$ cat config.mk
export PLATFORM = asap7
export DESIGN_NAME = logical_reduce_pipe
export DESIGN_NICKNAME = d
export VERILOG_FILES = /design/src/rtl/logical_pkg.sv /design/src/rtl/logical_beat_reduce.sv /design/src/rtl/logical_reduce_pipe.sv
export SDC_FILE = /design/constraint.sdc
export NUM_CORES = 1
export LEC_CHECK = 0
export BUFFER_PORTS_ARGS = -buffer_cell BUFx2_ASAP7_75t_R
export CAP_MARGIN = 5
export CORE_MARGIN = 2
export CORE_UTILIZATION = 58
export CORNER = WC
export CTS_BUF_LIST = BUFx4_ASAP7_75t_R
export CTS_CLUSTER_DIAMETER = 25
export DETAILED_ROUTE_END_ITERATION = 12
export PLACE_DENSITY = 0.79
export SYNTH_ARGS = -nofsm -noshare
export SYNTH_HDL_FRONTEND = slang
export SYNTH_SLANG_ARGS = --single-unit
$ cat constraint.sdc
# times in ps, capacitances in fF
create_clock -name clk -period 860 [get_ports clk]
set_input_delay 86 -clock clk [delete_from_list [all_inputs] [get_ports clk]]
set_output_delay 86 -clock clk [all_outputs]
set_load 10 [all_outputs]
$ cat src/rtl/logical_pkg.sv
// Shared definitions for the frame-wide logical reduction pipeline:
// mode encodings, the frame state type and the popcount width helper.
package logical_pkg;

    localparam logic [1:0] LAND = 2'd0;
    localparam logic [1:0] LOR  = 2'd1;
    localparam logic [1:0] LXOR = 2'd2;
    localparam logic [1:0] LNOR = 2'd3;

    typedef enum logic {
        S_IDLE = 1'b0,
        S_ACC  = 1'b1
    } state_t;

    // Bits needed to hold a count of 0..n true operands.
    function automatic int pcnt_w(input int n);
        return $clog2(n + 1);
    endfunction

endpackage

$ cat src/rtl/logical_beat_reduce.sv
// Combinational per-beat reduction: truth of each operand (operand != 0),
// then all/any/parity/popcount across the beat.
module logical_beat_reduce
    import logical_pkg::*;
#(
    parameter int WIDTH   = 4,
    parameter int NUM_OPS = 4,
    parameter int PW      = pcnt_w(NUM_OPS)
) (
    input  logic [NUM_OPS*WIDTH-1:0] data_i,
    output logic                     all_o,
    output logic                     any_o,
    output logic                     par_o,
    output logic [PW-1:0]            pcnt_o
);

    logic [NUM_OPS-1:0] truth;

    always_comb begin
        truth = '0;
        for (int k = 0; k < NUM_OPS; k++) begin
            truth[k] = |data_i[k*WIDTH +: WIDTH];
        end
    end

    always_comb begin
        pcnt_o = '0;
        for (int k = 0; k < NUM_OPS; k++) begin
            pcnt_o = pcnt_o + PW'(truth[k]);
        end
    end

    assign all_o = &truth;
    assign any_o = |truth;
    assign par_o = ^truth;

endmodule

$ cat src/rtl/logical_reduce_pipe.sv
// Frame-wide logical reduction: accumulates per-beat all/any/parity/count
// across a frame and returns one registered result per frame over valid/ready.
module logical_reduce_pipe
    import logical_pkg::*;
#(
    parameter int WIDTH   = 4,
    parameter int NUM_OPS = 4,
    parameter int CNT_W   = 8
) (
    input  logic                     clk,
    input  logic                     rst,
    input  logic                     in_valid,
    output logic                     in_ready,
    input  logic [NUM_OPS*WIDTH-1:0] in_data,
    input  logic                     in_last,
    input  logic [1:0]               mode,
    output logic                     out_valid,
    input  logic                     out_ready,
    output logic                     out_result,
    output logic [CNT_W-1:0]         out_cnt
);

    localparam int PW    = pcnt_w(NUM_OPS);
    localparam int SUM_W = ((CNT_W > PW) ? CNT_W : PW) + 1;
    localparam logic [SUM_W-1:0] CNT_MAX = {{(SUM_W-CNT_W){1'b0}}, {CNT_W{1'b1}}};

    function automatic logic [CNT_W-1:0] sat_cnt(input logic [SUM_W-1:0] v);
        if (v > CNT_MAX) return {CNT_W{1'b1}};
        return v[CNT_W-1:0];
    endfunction

    function automatic logic apply_mode(input logic [1:0] m, input logic a,
                                        input logic o, input logic x);
        case (m)
            LAND:    return a;
            LOR:     return o;
            LXOR:    return x;
            default: return ~o;
        endcase
    endfunction

    logic          b_all, b_any, b_par;
    logic [PW-1:0] b_pcnt;

    logical_beat_reduce #(
        .WIDTH   (WIDTH),
        .NUM_OPS (NUM_OPS),
        .PW      (PW)
    ) u_beat (
        .data_i (in_data),
        .all_o  (b_all),
        .any_o  (b_any),
        .par_o  (b_par),
        .pcnt_o (b_pcnt)
    );

    state_t           state_q, state_d;
    logic [1:0]       mode_q, mode_d;
    logic             and_q, and_d, or_q, or_d, xor_q, xor_d;
    logic [CNT_W-1:0] cnt_q, cnt_d;
    logic             out_valid_q, out_valid_d;
    logic             out_result_q, out_result_d;
    logic [CNT_W-1:0] out_cnt_q, out_cnt_d;

    logic accept, first;

    assign in_ready = ~out_valid_q | out_ready;
    assign accept   = in_valid & in_ready;
    assign first    = (state_q == S_IDLE);

    always_comb begin
        state_d      = state_q;
        mode_d       = mode_q;
        and_d        = and_q;
        or_d         = or_q;
        xor_d        = xor_q;
        cnt_d        = cnt_q;
        out_valid_d  = out_valid_q;
        out_result_d = out_result_q;
        out_cnt_d    = out_cnt_q;

        // The first beat of a frame seeds the accumulators instead of merging.
        if (accept) begin
            mode_d  = first ? mode : mode_q;
            and_d   = first ? b_all : (and_q & b_all);
            or_d    = first ? b_any : (or_q | b_any);
            xor_d   = first ? b_par : (xor_q ^ b_par);
            cnt_d   = sat_cnt(first ? SUM_W'(b_pcnt)
                                    : SUM_W'(cnt_q) + SUM_W'(b_pcnt));
            state_d = in_last ? S_IDLE : S_ACC;
        end

        if (out_valid_q & out_ready) out_valid_d = 1'b0;

        if (accept & in_last) begin
            out_valid_d  = 1'b1;
            out_result_d = apply_mode(mode_d, and_d, or_d, xor_d);
            out_cnt_d    = cnt_d;
        end
    end

    always_ff @(posedge clk) begin
        if (rst) begin
            state_q      <= S_IDLE;
            mode_q       <= LAND;
            and_q        <= 1'b0;
            or_q         <= 1'b0;
            xor_q        <= 1'b0;
            cnt_q        <= '0;
            out_valid_q  <= 1'b0;
            out_result_q <= 1'b0;
            out_cnt_q    <= '0;
        end else begin
            state_q      <= state_d;
            mode_q       <= mode_d;
            and_q        <= and_d;
            or_q         <= or_d;
            xor_q        <= xor_d;
            cnt_q        <= cnt_d;
            out_valid_q  <= out_valid_d;
            out_result_q <= out_result_d;
            out_cnt_q    <= out_cnt_d;
        end
    end

    assign out_valid  = out_valid_q;
    assign out_result = out_result_q;
    assign out_cnt    = out_cnt_q;

endmodule

$ cat asap7_excerpts/config.mk
# Some lines of asap7/config.mk
# The design's config.mk overrides what is set with ?=.
export DONT_USE_CELLS          = *x1p*_ASAP7* *xp*_ASAP7*
export DONT_USE_CELLS          += SDF* ICG*
export MIN_ROUTING_LAYER       ?= M2
export MIN_CLK_ROUTING_LAYER   ?= M4
export MAX_ROUTING_LAYER       ?= M7
$ cat asap7_excerpts/tech.lef
# Some lines of asap7/lef/asap7_tech_1x_201209.lef
LAYER M1
  TYPE ROUTING ;
  DIRECTION VERTICAL ;
  PITCH 0.036 ;
  WIDTH 0.018 ;
END M1
LAYER M2
  TYPE ROUTING ;
  DIRECTION HORIZONTAL ;
  WIDTH 0.018 ;
  PITCH 0.045 0.036 ;
END M2
LAYER M3
  TYPE ROUTING ;
  DIRECTION VERTICAL ;
  PITCH 0.036 ;
  WIDTH 0.018 ;
END M3
LAYER M4
  TYPE ROUTING ;
  DIRECTION HORIZONTAL ;
  PITCH 0.048 ;
  WIDTH 0.024 ;
END M4
LAYER M5
  TYPE ROUTING ;
  DIRECTION VERTICAL ;
  PITCH 0.048 ;
  WIDTH 0.024 ;
END M5
LAYER M6
  TYPE ROUTING ;
  DIRECTION HORIZONTAL ;
  PITCH 0.064 ;
  WIDTH 0.032 ;
END M6
LAYER M7
  TYPE ROUTING ;
  DIRECTION VERTICAL ;
  PITCH 0.064 ;
  WIDTH 0.032 ;
  TYPE ROUTING ;
  DIRECTION VERTICAL ;
END M7
# Some lines of asap7/lef/asap7sc7p5t_28_R_1x_220121a.lef
SITE asap7sc7p5t
  CLASS CORE ;
  SIZE 0.054 BY 0.270 ;
END asap7sc7p5t
$ cat asap7_excerpts/setRC.tcl
# Some lines of asap7/setRC.tcl
# kohm/um and fF/um, for estimates until the routed wires are extracted.
set_layer_rc -layer M2 -resistance 4.62311E-02 -capacitance 1.84542E-01
set_layer_rc -layer M3 -resistance 3.63251E-02 -capacitance 1.53955E-01
set_layer_rc -layer M4 -resistance 2.03083E-02 -capacitance 1.89434E-01
set_layer_rc -layer M5 -resistance 1.93005E-02 -capacitance 1.71593E-01
set_layer_rc -layer M6 -resistance 1.18619E-02 -capacitance 1.76146E-01
set_layer_rc -layer M7 -resistance 1.25311E-02 -capacitance 1.47030E-01
set_wire_rc -signal -resistance 3.23151E-02 -capacitance 1.73323E-01
set_wire_rc -clock -resistance 5.13971E-02 -capacitance 1.44549E-01
$ cat asap7_excerpts/cells.lib
/* An excerpt, not the whole library; the values are those that the flow read. Cells: for some kinds
   of gate, the type with the most total area after synthesis of run 1. Some cells of the worst
   setup path after synthesis of run 1 are included. Delay tables are given for some arcs of that
   path. Where several tables fit an arc's edges, the slowest sets its delay; tables that set no
   delay on this path are left out. Further tables are examples, with their first few index points
   only. All files have the units and conditions of the first. Everything else is left out. */
/* asap7/lib/NLDM/asap7sc7p5t_INVBUF_RVT_SS_nldm_220122.lib.gz */
library (asap7sc7p5t_INVBUF_RVT_SS_nldm_211120) {
  delay_model : table_lookup;
  capacitive_load_unit (1,ff);
  leakage_power_unit : "1pW";
  time_unit : "1ps";
  voltage_unit : "1V";
  input_threshold_pct_fall : 50;
  input_threshold_pct_rise : 50;
  nom_temperature : 100;
  nom_voltage : 0.63;
  output_threshold_pct_fall : 50;
  output_threshold_pct_rise : 50;
  slew_lower_threshold_pct_fall : 10;
  slew_lower_threshold_pct_rise : 10;
  slew_upper_threshold_pct_fall : 90;
  slew_upper_threshold_pct_rise : 90;
  operating_conditions (PVT_0P63V_100C) {
    process : 1;
    temperature : 100;
    voltage : 0.63;
  }
  lu_table_template (delay_template_7x7_x1) {
    variable_1 : input_net_transition;
    variable_2 : total_output_net_capacitance;
  }
  cell (BUFx6f_ASAP7_75t_R) {
    area : 0.1458;
    pin (Y) {
      direction : output;
      function : "A";
      timing () {
        related_pin : "A";
        timing_sense : positive_unate;
        timing_type : combinational;
        cell_rise (delay_template_7x7_x1) {
          index_1 ("5, 10, 20, 40, 80, 160, 320");
          index_2 ("2.88, 5.76, 11.52, 23.04, 46.08, 92.16, 184.32");
          values ( \
            "20.5335, 24.3213, 31.0418, 43.7513, 68.6791, 118.332, 217.476", \
            "22.4354, 26.2877, 32.9521, 45.683, 70.6435, 120.283, 219.439", \
            "26.0903, 29.8465, 36.5101, 49.2132, 74.2049, 123.891, 223.056", \
            "32.6793, 36.4116, 43.1712, 55.8653, 80.8319, 130.511, 229.672", \
            "41.9632, 45.89, 52.7456, 65.4894, 90.5078, 140.126, 239.295", \
            "55.0518, 59.2984, 66.3618, 79.146, 104.113, 153.693, 252.871", \
            "72.2747, 77.3622, 84.9622, 97.9026, 122.668, 172.183, 271.924" \
          );
        }
      }
    }
    pin (A) {
      direction : input;
      capacitance : 1.11924;
    }
  }
  cell (INVx1_ASAP7_75t_R) {
    area : 0.04374;
    leakage_power () {
      value : 707.158;
    }
    pin (Y) {
      direction : output;
      function : "!A";
    }
    pin (A) {
      direction : input;
      capacitance : 0.578766;
    }
  }
}
/* asap7/lib/NLDM/asap7sc7p5t_OA_RVT_SS_nldm_211120.lib.gz */
library (asap7sc7p5t_OA_RVT_SS_nldm_211120) {
  lu_table_template (delay_template_7x7_x1) {
    variable_1 : input_net_transition;
    variable_2 : total_output_net_capacitance;
  }
  power_lut_template (power_template_7x7_x1) {
    variable_1 : input_transition_time;
    variable_2 : total_output_net_capacitance;
  }
  cell (OA211x2_ASAP7_75t_R) {
    area : 0.11664;
    leakage_power () {
      value : 2244.72;
    }
    pin (Y) {
      direction : output;
      function : "(A1 * B * C) + (A2 * B * C)";
      timing () {
        related_pin : "B";
        timing_sense : positive_unate;
        timing_type : combinational;
        when : "(A1 * A2 * C)";
        cell_fall (delay_template_7x7_x1) {
          index_1 ("5, 10, 20, 40, 80, 160, 320");
          index_2 ("1.44, 2.88, 5.76, 11.52, 23.04, 46.08, 92.16");
          values ( \
            "52.6754, 58.8834, 68.6641, 84.8274, 114.046, 170.411, 282.341", \
            "54.3689, 60.5942, 70.3764, 86.6268, 115.854, 172.225, 284.156", \
            "57.5715, 63.7942, 73.5612, 89.8033, 119.07, 175.448, 287.356", \
            "64.5959, 70.8144, 80.6286, 96.8584, 126.142, 182.533, 294.458", \
            "79.7972, 85.8514, 95.6142, 111.83, 141.093, 197.478, 309.389", \
            "105.545, 112.206, 122.343, 138.857, 168.102, 224.511, 336.308", \
            "141.372, 148.87, 160.256, 177.742, 207.79, 264.297, 376.009" \
          );
        }
      }
      internal_power () {
        related_pin : "C";
        when : "(!A1 * A2 * B)";
        rise_power (power_template_7x7_x1) {
          index_1 ("5, 10");
          index_2 ("1.44, 2.88");
          values ( \
            "0.144204, 0.147983", \
            "0.143526, 0.147316" \
          );
        }
      }
    }
    pin (A1) {
      direction : input;
      capacitance : 0.452518;
    }
    pin (A2) {
      direction : input;
      capacitance : 0.481403;
    }
    pin (B) {
      direction : input;
      capacitance : 0.364942;
    }
    pin (C) {
      direction : input;
      capacitance : 0.375156;
    }
  }
}
/* asap7/lib/NLDM/asap7sc7p5t_SEQ_RVT_SS_nldm_220123.lib */
library (asap7sc7p5t_SEQ_RVT_SS_nldm_220123) {
  power_lut_template (passive_power_template_7x1) {
    variable_1 : input_transition_time;
  }
  cell (DFFHQNx1_ASAP7_75t_R) {
    area : 0.2916;
    leakage_power () {
      value : 3148.24;
    }
    pin (QN) {
      direction : output;
      function : "IQN";
    }
    pin (CLK) {
      direction : input;
      capacitance : 0.446638;
      internal_power () {
        when : "(!D * !QN)";
        fall_power (passive_power_template_7x1) {
          index_1 ("5, 10, 20");
          values ( \
            "0.451302, 0.449199, 0.445102" \
          );
        }
      }
    }
    pin (D) {
      direction : input;
      capacitance : 0.524726;
    }
    ff (IQN,IQNN) {
      clocked_on : "CLK";
      next_state : "!D";
    }
  }
}
/* asap7/lib/NLDM/asap7sc7p5t_SIMPLE_RVT_SS_nldm_211120.lib.gz */
library (asap7sc7p5t_SIMPLE_RVT_SS_nldm_211120) {
  cell (NAND2x1_ASAP7_75t_R) {
    area : 0.08748;
    leakage_power () {
      value : 1019.9;
    }
    pin (Y) {
      direction : output;
      function : "(!A) + (!B)";
    }
    pin (A) {
      direction : input;
      capacitance : 0.924899;
    }
    pin (B) {
      direction : input;
      capacitance : 0.924444;
    }
  }
}
# Use of the excerpt's cells after synthesis of run 1
# synth_cell_usage
cell,count,area_um2
DFFHQNx1,24,6.998
OA211x2,14,1.633
INVx1,26,1.137
NAND2x1,13,1.137
BUFx6f,6,0.875
types not in the excerpt (29),129,13.414
total,212,25.194

# Worst setup path after synthesis of run 1, arc by arc
# No wires, ideal clock.
# synth_path_start
kind,in2reg
port_arrival_ps,86.0
# synth_path_arcs
cell,arc,edge_in_out,in_slew_ps,load_cap_fF,arc_delay_ps
OR4x1,D to Y,fall to fall,0.0,2.07,66.6
INVx1,A to Y,fall to rise,36.4,1.68,27.3
FAx1,A to CON,rise to fall,33.4,2.92,48.6
FAx1,CON to SN,fall to rise,73.7,1.12,40.4
BUFx6f,A to Y,rise to rise,74.6,5.60,44.4
AND4x1,A to Y,rise to rise,21.7,1.56,50.4
BUFx3,A to Y,rise to rise,34.6,7.00,45.2
OR2x2,A to Y,rise to rise,39.4,0.51,35.6
BUFx2,A to Y,rise to rise,11.7,2.76,31.8
FAx1,B to CON,rise to fall,25.7,2.75,47.3
OA211x2,C to Y,fall to fall,74.2,0.51,76.5
OR4x1,C to Y,fall to fall,20.0,1.02,61.4
OR3x1,C to Y,fall to fall,25.9,0.36,44.6
OA211x2,B to Y,fall to fall,15.3,1.12,54.7
BUFx6f,A to Y,fall to fall,22.9,0.52,27.0
# synth_capture
arrival_ps,787.8
required_ps,852.1
path_slack_ps,64.3

==> qor.yml, run 1 <==
outcome: "finished clean"
worstSkewPairLatency_ps: 75
cts_sinks: 24
final_util_pct: 66.7
ir_drop_mv: 0.662
worst_slack_ps: 175
cts_resized: 0
m4_length_um: 46
ys_warn_count: 1
drt-wirelength-per-cell_um: 1.87
avgSynthCellArea_um2: 0.119
place_hpwl_um: 405
antenna_cells: 0
root_buffer: "BUFx4"
path_class: "input pin to flop"
drc: 0
setup_viol: 0
synth_nets: 237
worst_ep_arrival_time_ps: 757
async_reset_ff_share_pct: 0
via_count: 1871
required_ps: 932
rsz0062_at_grt: "no"
finalHoldViolations: 0
grt_max_degree: 20
dp.cells: 269
initial_core_util_pct: 62.1
core_um2: 40.6
layout.nets: 253
syn2layout_area_growth_pct: 7.35
die-area_um2: 112
postCtsHoldBufs: 0
row_count: 23
dr_wl_m3_um: 259
seq_area_frac_synth_pct: 27.8
yosysTopAreaCellShare_pct: 27.8
p_per_area_nw_per_um2: 2360
cts_made_buffers: 3
pre_cts_ws_ps: 94.6
fin_setup_tns_ps: 0
yosysUniqueCellTypes: 34
m2_length_um: 171
routabilityCongestion: 0.536
wirelength_um: 508
yosysTopAreaCell: "DFFHQNx1"
min_path_type: "input pin to flop"
grt_pass1_wl_um: 801
synth_ff_type: "DFFHQNx1"
die_w_um: 10.6
tritoncts: "done"
die_y_um: 10.6
total_power_mw: 0.0638
p_leak_nw: 312
syn-instance-count: 212
skew_ps: 3.41
maxSlewViolCount: 0
viasPerCell: 6.88
drt_iter0_drc: 30
grt_usage_pct: 5.40
worst-path-max-fanout: 5
pin_count: 34
cts.clk_slew.worst_paths_ps: 36
ant_nets: 0
drive_above_1_share_pct: 39.4
grt_pass1_vias: 1801
gr-total-overflow: 0
nFillCells: 219
clockBufferDepth: 2
tightest_slew_ps: 186
timing.fmax_mhz: 1460
first_pass_iters: 2
syn-cell-area_um2: 25.2
timing.final.crit_share_pct: 79.7
end_kind: "flop"
io_buffers: 33
htree_levels: 1
synth-seq-cells: 24
maxCapViolations: 0
postCtsSetupBuffers: 0
slew_headroom_pct: 41.7
instances_no_fill: 272
period_needed_ps: 685
critPathLaunchType: "input pin"
yosys-top-cells-area: "DFFHQNx1 (28%), OA211x2 (6.5%), INVx1 (4.5%)"
==> cell usage after synthesis, drive strengths merged, types with 3 or more instances <==
| cell type | n |
|---|---|
| AND2 | 6 |
| AND3 | 8 |
| AND4 | 5 |
| AO21 | 11 |
| AOI21 | 3 |
| BUF | 25 |
| DFFHQN | 24 |
| INV | 26 |
| NAND2 | 13 |
| NOR2 | 9 |
| NOR3 | 3 |
| OA21 | 11 |
| OA211 | 14 |
| OAI21 | 4 |
| OR2 | 10 |
| OR3 | 10 |
| OR4 | 12 |
| XNOR2 | 5 |
==> cells in the final DEF (no fill, tap or decap), types with 6 or more instances in the layout <==
cell type	Yosys	routed
AND2x2	6	6
AND3x1	8	8
OA21x2	11	11
AO21x1	11	11
OR3x1	10	10
OA211x2	14	14
OR4x1	11	11
INVx1	26	26
NOR2x1	9	9
NAND2x1	13	13
DFFHQNx1	24	24
OR2x2	9	9
BUFx2	13	36
==> cells by family after synthesis <==
family,synth area share (%)
buffers and inverters,14.1
AOI/OAI and AO/OA,23.8
adders and majority gates,1.62
and+or+nand+nor,28.9
DFF,27.8
xor gates and xnor gates,3.82
==> flip-flops by register name (all words and copies together), names as in the netlist <==
name        flops
cnt_q           8
out_cnt         8
mode_q          2
and_q           1
or_q            1
out_result      1
out_valid       1
state_q         1
xor_q           1
==> stage by stage <==
| stage | instance area [µm²] | hold WS [ps] |
|---|---|---|
| after floorplan | 25.2 | 85.2 |
| after global placement | 26.7 | 89.5 |
| after detailed placement | 26.7 | 91.0 |
| after CTS | 27.0 | 39.3 |
| after global routing | 27.0 | 39.2 |
| final | 27.0 | 39.3 |
==> power by group <==
group | internal [mW] | leakage (nW) | switching [mW]
sequential | 0.0282 | 65.6 | 0.00174
combinational | 0.00968 | 242 | 0.0117
clock | 0.00497 | 4.95 | 0.00722
total | 0.0428 | 312 | 0.0207
==> layer usage <==
metal,part of all wire [%],up-vias,GRT usage (%)
M3,51,117,11.7
M5,5.9,0,2.00
M1,-,749,-
M2,34,974,10.1
M7,0,-,0
M4,9.1,31,2.30
M6,0,0,0
==> area by class of cell <==
| type | instances | area (µm²) | share of cell area (%) |
|---|---|---|---|
| Sequential cell | 24 | 7.00 | 25.9 |
| Tap cell | 46 | 1.34 | 4.96 |
| Clock buffer | 3 | 0.306 | 1.13 |
| Inverter | 26 | 1.14 | 4.20 |
| Multi-Input combinational cell | 137 | 14.6 | 54.1 |
| Timing Repair Buffer | 36 | 2.62 | 9.70 |
==> final timing paths <==
check | from | end | slack, ps | depth (start not counted)
worst max-delay path | in_data[5] | cnt_q[2]$_SDFF_PP0_ | 175 | 13
worst min-delay path | rst | out_cnt[7]$_SDFFE_PP0P_ | 39 | 2
worst min register to register | out_cnt[4]$_SDFFE_PP0P_ | out_cnt[4]$_SDFFE_PP0P_ | 90 | 1
worst max register to register | cnt_q[2]$_SDFF_PP0_ | out_cnt[3]$_SDFFE_PP0P_ | 335 | 6
==> worst max-delay path, cell delays in order <==
cell and delay, ps:
BUFx2 23, OR4x1 72, INVx1 31, FAx1 97
BUFx2 55, XOR2x2 49, NAND2x1 22, FAx1 67
XNOR2x2 74, NAND2x1 18, XNOR2x2 61, OR3x1 45
OA211x2 54
(Power assumes the default switching activity.)
==> inputs of run 2 (changes only) <==
==> constraint.sdc (replaced) <==
# times in ps, capacitances in fF
create_clock -name clk -period 660 [get_ports clk]
set_input_delay 66 -clock clk [delete_from_list [all_inputs] [get_ports clk]]
set_output_delay 66 -clock clk [all_outputs]
set_load 10 [all_outputs]
==> run 2 against run 1 <==
Effect of this change:
- global-route usage grew 0.24 points
- routed wire length rose by 2.0%
- clock skew is 0.49 ps higher
- sequential share of layout area fell by 0.72 points
- register-to-register slack got worse by 190 ps
- worst setup slack lost 120 ps
- final cell count increased by 3.7%
==> qor.yml, run 2 (synthesis gave the netlist of run 1 again) <==
outcome: "finished clean"  # unchanged
drt_iter0_drc: 50  # was 30
final_cell_mix: "BUFx2 (43), INVx1 (26), DFFHQNx1 (24)"  # was BUFx2 (36), INVx1 (26), DFFHQNx1 (24)
pre_cts_ws_ps: -28.7  # was 94.6 ps
m4_length_um: 48  # was 46 µm
slowest_stage: "FAx1"  # unchanged
seqPwrFrac_pct: 46.1  # was 47.0%
syn2layout_area_growth_pct: 10.4  # was 7.35%
die_w_um: 10.6  # unchanged
nFillCells: 206  # was 219
grt_pass1_wl_um: 827  # was 801 µm
comb_power_share_pct: 34.8  # was 33.9%
layout.nets: 263  # was 253
drt-wirelength-per-cell_um: 1.84  # was 1.87 µm
io_buffers: 33  # unchanged
grt_pass1_vias: 1823  # was 1,801
crit_start: "in_data[13]"  # was in_data[5]
maxCapViolations: 0  # unchanged
min_path_type: "input pin to flop"  # unchanged
timing.final.crit_share_pct: 91.9
worst_slack_ps: 53.8  # was 175 ps
setup_viol: 0  # unchanged
wirelength_um: 518  # was 508 µm
m2_length_um: 176  # was 171 µm
htree_levels: 1  # unchanged
rsz0062_at_grt: "no"  # unchanged
end_kind: "flop"  # unchanged
cts_made_buffers: 3  # unchanged
p_switching_mw: 0.0272  # was 0.0207 mW
die-area_um2: 112  # unchanged
worstSkewPairLatency_ps: 76  # was 75 ps
viasPerCell: 6.81  # was 6.88
required_ps: 733  # was 932 ps
dpl_cell_area_um2: 27.5  # was 26.7 µm²
tritoncts: "done"  # unchanged
first_pass_iters: 2  # unchanged
period_needed_ps: 606
p_clk_share_pct: 19.0  # was 19.1%
path_class: "input pin to flop"  # unchanged
root_buffer: "BUFx4"  # unchanged
drive_above_1_share_pct: 41.9  # was 39.4%
tightest_slew_ps: 192  # was 186 ps
intPower_mw: 0.0565  # was 0.0428 mW
cp_cell_sequence: "BUFx2 -> OR4x1 -> INVx1 -> FAx1 -> BUFx3 -> AND4x1 -> OR2x2 -> FAx1 -> BUFx3 -> OA211x2 -> OR4x1 -> OR3x1 -> OA211x2"  # was BUFx2 -> OR4x1 -> INVx1 -> FAx1 -> BUFx2 -> XOR2x2 -> NAND2x1 -> FAx1 -> XNOR2x2 -> NAND2x1 -> XNOR2x2 -> OR3x1 -> OA211x2
finalHoldViolations: 0  # unchanged
pin_count: 34  # unchanged
critPathLaunchType: "input pin"  # unchanged
p_per_area_nw_per_um2: 3020  # was 2360 nW/µm²
p_leak_nw: 329  # was 312 nW
timing.fmax_mhz: 1650
grt_usage_pct: 5.64  # was 5.40%
worst_ep_arrival_time_ps: 679  # was 757 ps
worst-path-max-fanout: 4  # was 5
final_util_pct: 68.6  # was 66.7%
antenna_cells: 0  # unchanged
clockBufferDepth: 2  # unchanged
gr-total-overflow: 0  # unchanged
ir_drop_mv: 1.05  # was 0.662 mV
grt_max_degree: 20  # unchanged
max_stage_delay_ps: 77  # was 97 ps
cts.clk_slew.worst_paths_ps: 36  # about the same
core_um2: 40.6  # unchanged
initial_core_util_pct: 62.1  # unchanged
maxSlewViolCount: 0  # unchanged
slew_headroom_pct: 40.1  # was 41.7%
postCtsSetupBuffers: 0  # unchanged
hp-start: "rst"  # unchanged
final_common_cell: "BUFx2"  # unchanged
cts_sinks: 24  # unchanged
skew_ps: 3.90  # was 3.41 ps
place_hpwl_um: 421  # was 405 µm
postCtsHoldBufs: 0  # unchanged
die_y_um: 10.6  # unchanged
design_area_um2: 27.8  # was 27.0 µm²
p_sw_share_pct: 32.4  # about the same
ant_nets: 0  # unchanged
cts_resized: 0  # unchanged
drc: 0  # unchanged
dr_wl_m3_um: 261  # was 259 µm
r2r_start: "cnt_q[2]$_SDFF_PP0_"  # unchanged
via_count: 1921  # was 1,871
row_count: 23  # unchanged
routabilityCongestion: 0.547  # was 0.536
## run 2: through the flow
step / setup TNS (ps) / power, mW / hold WS (ps) / std cells
detailed placement: -52.4 / 0.0692 / 90.5 / 279
CTS: 0 / 0.0840 / 17.5 / 282
global route: 0 / 0.0864 / 18.0 / 282
global placement: -14.1 / 0.0687 / 89.6 / 279
floorplan: -264 / 0.0668 / 85.2 / 212
finish: 0 / 0.0840 / 17.3 / 282
## run 2: critical path: cells and delay by family
| kind | cells | cell delay [ps] |
|---|---|---|
| simple gates | 5 | 259 |
| buf+inv | 4 | 136 |
| compound gates | 2 | 106 |
| fa+ha+maj | 2 | 110 |
## run 2: layout make-up
class | instances | area [µm²] | share of cell area (%)
clock buffers | 3 | 0.306 | 1.10
inverters | 26 | 1.14 | 4.09
multi-input cells | 137 | 14.6 | 52.6
flip-flops and latches | 24 | 7.00 | 25.2
well taps | 46 | 1.34 | 4.82
repair buffers | 46 | 3.40 | 12.2
## run 2: worst paths after layout
check	slack [ps]	depth (start not counted)	end
max reg2reg	144	7	cnt_q[4]$_SDFF_PP0_
max	54	13	cnt_q[6]$_SDFF_PP0_
min reg2reg	90	1	out_cnt[4]$_SDFFE_PP0P_
min	17	2	out_cnt[7]$_SDFFE_PP0P_
## run 2: power by group through the flow
stage	clock network, mW	registers, mW	logic (mW)
6_report	0.0160	0.0387	0.0293
5_1_grt	0.0170	0.0388	0.0305
4_1_cts	0.0160	0.0387	0.0293
3_5_place_dp	0	0.0400	0.0292
3_3_place_gp	0	0.0400	0.0287
2_1_floorplan	0	0.0395	0.0273
## run 2: layer usage
layer | share of wire [%] | GRT usage, %
M3 | 50 | 12.1
M2 | 34 | 10.9
M6 | 0 | 0
M7 | 0 | 0
M5 | 6.2 | 2.04
M4 | 9.3 | 2.16
==> inputs of run 3 (changes only) <==
--- a/config.mk
+++ b/config.mk
@@ -14,6 +14,8 @@
 export CTS_CLUSTER_DIAMETER = 25
 export DETAILED_ROUTE_END_ITERATION = 12
 export PLACE_DENSITY = 0.79
+export RECOVER_POWER = 100
+export REMOVE_ABC_BUFFERS = 1
 export SYNTH_ARGS = -nofsm -noshare
 export SYNTH_HDL_FRONTEND = slang
 export SYNTH_SLANG_ARGS = --single-unit
==> run 3 against run 2 <==
Effect of this change:
- final cell count decreased by 0.35%
- flip-flop and latch count unchanged
- die area unchanged
- worst hold slack got worse by 2.8 ps
- largest cell class unchanged
- count of clock-buffer cells in the layout unchanged
- first-iteration DRC count increased by 36%
- critical endpoint is now cnt_q[2]$_SDFF_PP0_
==> qor.yml, run 3 (synthesis gave the netlist of run 1 again) <==
syn2layout_area_growth_pct: 9.90  # was 10.4%
p_sw_share_pct: 33.3  # was 32.4%
dpl_cell_area_um2: 27.4  # was 27.5 µm²
gr-total-overflow: 0  # unchanged
via_count: 1969  # was 1,921
maxCapViolations: 0  # unchanged
crit_path_frequent_cell: "BUFx2"
timing.fmax_mhz: 1600  # was 1650 MHz
rsz0062_at_grt: "no"  # unchanged
instances_no_fill: 281  # was 282
final_cell_mix: "BUFx2 (44), INVx1 (26), DFFHQNx1 (24)"  # was BUFx2 (43), INVx1 (26), DFFHQNx1 (24)
first_pass_iters: 2  # unchanged
postCtsHoldBufs: 0  # unchanged
tritoncts: "done"  # unchanged
crit_family: "simple AND/OR/NAND/NOR gates"  # unchanged
slew_headroom_pct: 41.0  # was 40.1%
intPower_mw: 0.0565  # about the same
nFillCells: 232  # was 206
p_per_area_nw_per_um2: 3080  # was 3020 nW/µm²
p_leak_nw: 324  # was 329 nW
finalHoldViolations: 0  # unchanged
antenna_cells: 0  # unchanged
m4_length_um: 37  # was 48 µm
path_buf_inv: 4  # unchanged
required_ps: 734  # was 733 ps
grt_pass1_wl_um: 843  # was 827 µm
critPathLaunchType: "input pin"  # unchanged
drc: 0  # unchanged
skew_ps: 5.08  # was 3.90 ps
row_count: 23  # unchanged
clockBufferDepth: 2  # unchanged
viasPerCell: 7.01  # was 6.81
worst-path-max-fanout: 6  # was 4
die_w_um: 10.6  # unchanged
p_clk_share_pct: 20.4  # was 19.0%
place_hpwl_um: 414  # was 421 µm
postCtsSetupBuffers: 0  # unchanged
initial_core_util_pct: 62.1  # unchanged
drt-wirelength-per-cell_um: 1.84  # about the same
worstSkewPairLatency_ps: 78  # was 76 ps
setup_viol: 0  # unchanged
root_buffer: "BUFx4"  # unchanged
ant_nets: 0  # unchanged
core_um2: 40.6  # unchanged
htree_levels: 1  # unchanged
die_y_um: 10.6  # unchanged
worst_ep_arrival_time_ps: 697  # was 679 ps
cts_resized: 0  # unchanged
m2_length_um: 185  # was 176 µm
cp_cell_sequence: "BUFx2 -> OR4x1 -> INVx1 -> FAx1 -> BUFx2 -> BUFx2 -> AOI21x1 -> OR2x2 -> FAx1 -> XNOR2x2 -> NAND2x1 -> XNOR2x2 -> OR3x1 -> OA211x2"  # was BUFx2 -> OR4x1 -> INVx1 -> FAx1 -> BUFx3 -> AND4x1 -> OR2x2 -> FAx1 -> BUFx3 -> OA211x2 -> OR4x1 -> OR3x1 -> OA211x2
cts.clk_slew.worst_paths_ps: 40  # was 36 ps
grt_usage_pct: 5.66  # was 5.64%
period_needed_ps: 623  # was 606 ps
ir_drop_mv: 1.03  # was 1.05 mV
maxSlewViolCount: 0  # unchanged
seqPwrFrac_pct: 45.4  # was 46.1%
comb_power_share_pct: 34.2  # was 34.8%
drive_above_1_share_pct: 41.7  # was 41.9%
grt_pass1_vias: 1844  # was 1,823
layout.nets: 261  # was 263
wirelength_um: 517  # was 518 µm
design_area_um2: 27.7  # was 27.8 µm²
end_kind: "flop"  # unchanged
drt_iter0_drc: 68  # was 50
cts_sinks: 24  # unchanged
cts_made_buffers: 3  # unchanged
tightest_slew_ps: 189  # was 192 ps
pin_count: 34  # unchanged
p_switching_mw: 0.0283  # was 0.0272 mW
dp.cells: 277  # was 279
outcome: "finished clean"  # unchanged
path_class: "input pin to flop"  # unchanged
grt_max_degree: 20  # unchanged
final_common_cell: "BUFx2"  # unchanged
slowest_stage: "FAx1"  # unchanged
final_util_pct: 68.2  # was 68.6%
io_buffers: 33  # unchanged
min_path_type: "input pin to flop"  # unchanged
highest_layer: "M5"  # unchanged
routabilityCongestion: 0.532  # was 0.547
max_stage_delay_ps: 72  # was 77 ps
die-area_um2: 112  # unchanged
dr_wl_m3_um: 265  # was 261 µm
timing.final.crit_share_pct: 94.4  # was 91.9%
run 3: cell count changes in the layout (fill, tap and decap cells not counted):
| cell | delta |
|---|---|
| BUFx2 | +1 |
| BUFx3 | -3 |
| INVx2 | +1 |
run 3: per-stage QoR:
step,power [mW],setup WS [ps],TNS (ps),hold slack [ps]
after floorplan,0.0624,-191,-1414,57.3
after global placement,0.0686,-19.5,-35.6,91.3
after detailed placement,0.0691,-31.3,-66.4,88.7
after CTS,0.0851,51.9,0,14.8
after global routing,0.0876,22.2,0,13.9
final,0.0852,36.9,0,14.5
run 3: worst register-to-register path: stages (launching register included):
cell	delay (ps)
DFFHQNx1	107
INVx1	85
AND5x1	92
OR3x1	47
OA211x2	80
OR2x4	57
OA211x2	38
run 3: final cells by class:
cell class	count	area, µm²	area share (%)
multi-input combinational	137	14.6	52.9
sequential	24	7.00	25.3
timing repair buffer	44	3.21	11.6
tap	46	1.34	4.84
inverter	26	1.14	4.11
clock buffer	3	0.306	1.11
clock inverter	1	0.0583	0.211
run 3: path summary, 6_finish.rpt:
kind                             endpoint  slack (ps)  cells past startpoint                    start
setup / recovery      cnt_q[2]$_SDFF_PP0_          37                     14               in_data[5]
setup reg to reg  out_cnt[3]$_SDFFE_PP0P_         136                      6      cnt_q[2]$_SDFF_PP0_
hold reg to reg   out_cnt[4]$_SDFFE_PP0P_          91                      1  out_cnt[4]$_SDFFE_PP0P_
hold / removal    out_cnt[7]$_SDFFE_PP0P_          15                      2                      rst
run 3: power by group through the flow:
stage | clock [mW] | sequential [mW] | combinational, mW
final | 0.0174 | 0.0387 | 0.0291
after global routing | 0.0186 | 0.0388 | 0.0302
after CTS | 0.0173 | 0.0387 | 0.0292
after detailed placement | 0 | 0.0401 | 0.0291
after global placement | 0 | 0.0400 | 0.0286
after floorplan | 0 | 0.0399 | 0.0224
run 3: metal layers:
metal,GRT usage [%],vias up
M7,0,-
M6,0,0
M5,1.81,0
M4,1.98,31
M3,12.2,129
M2,11.3,1043
M1,-,766
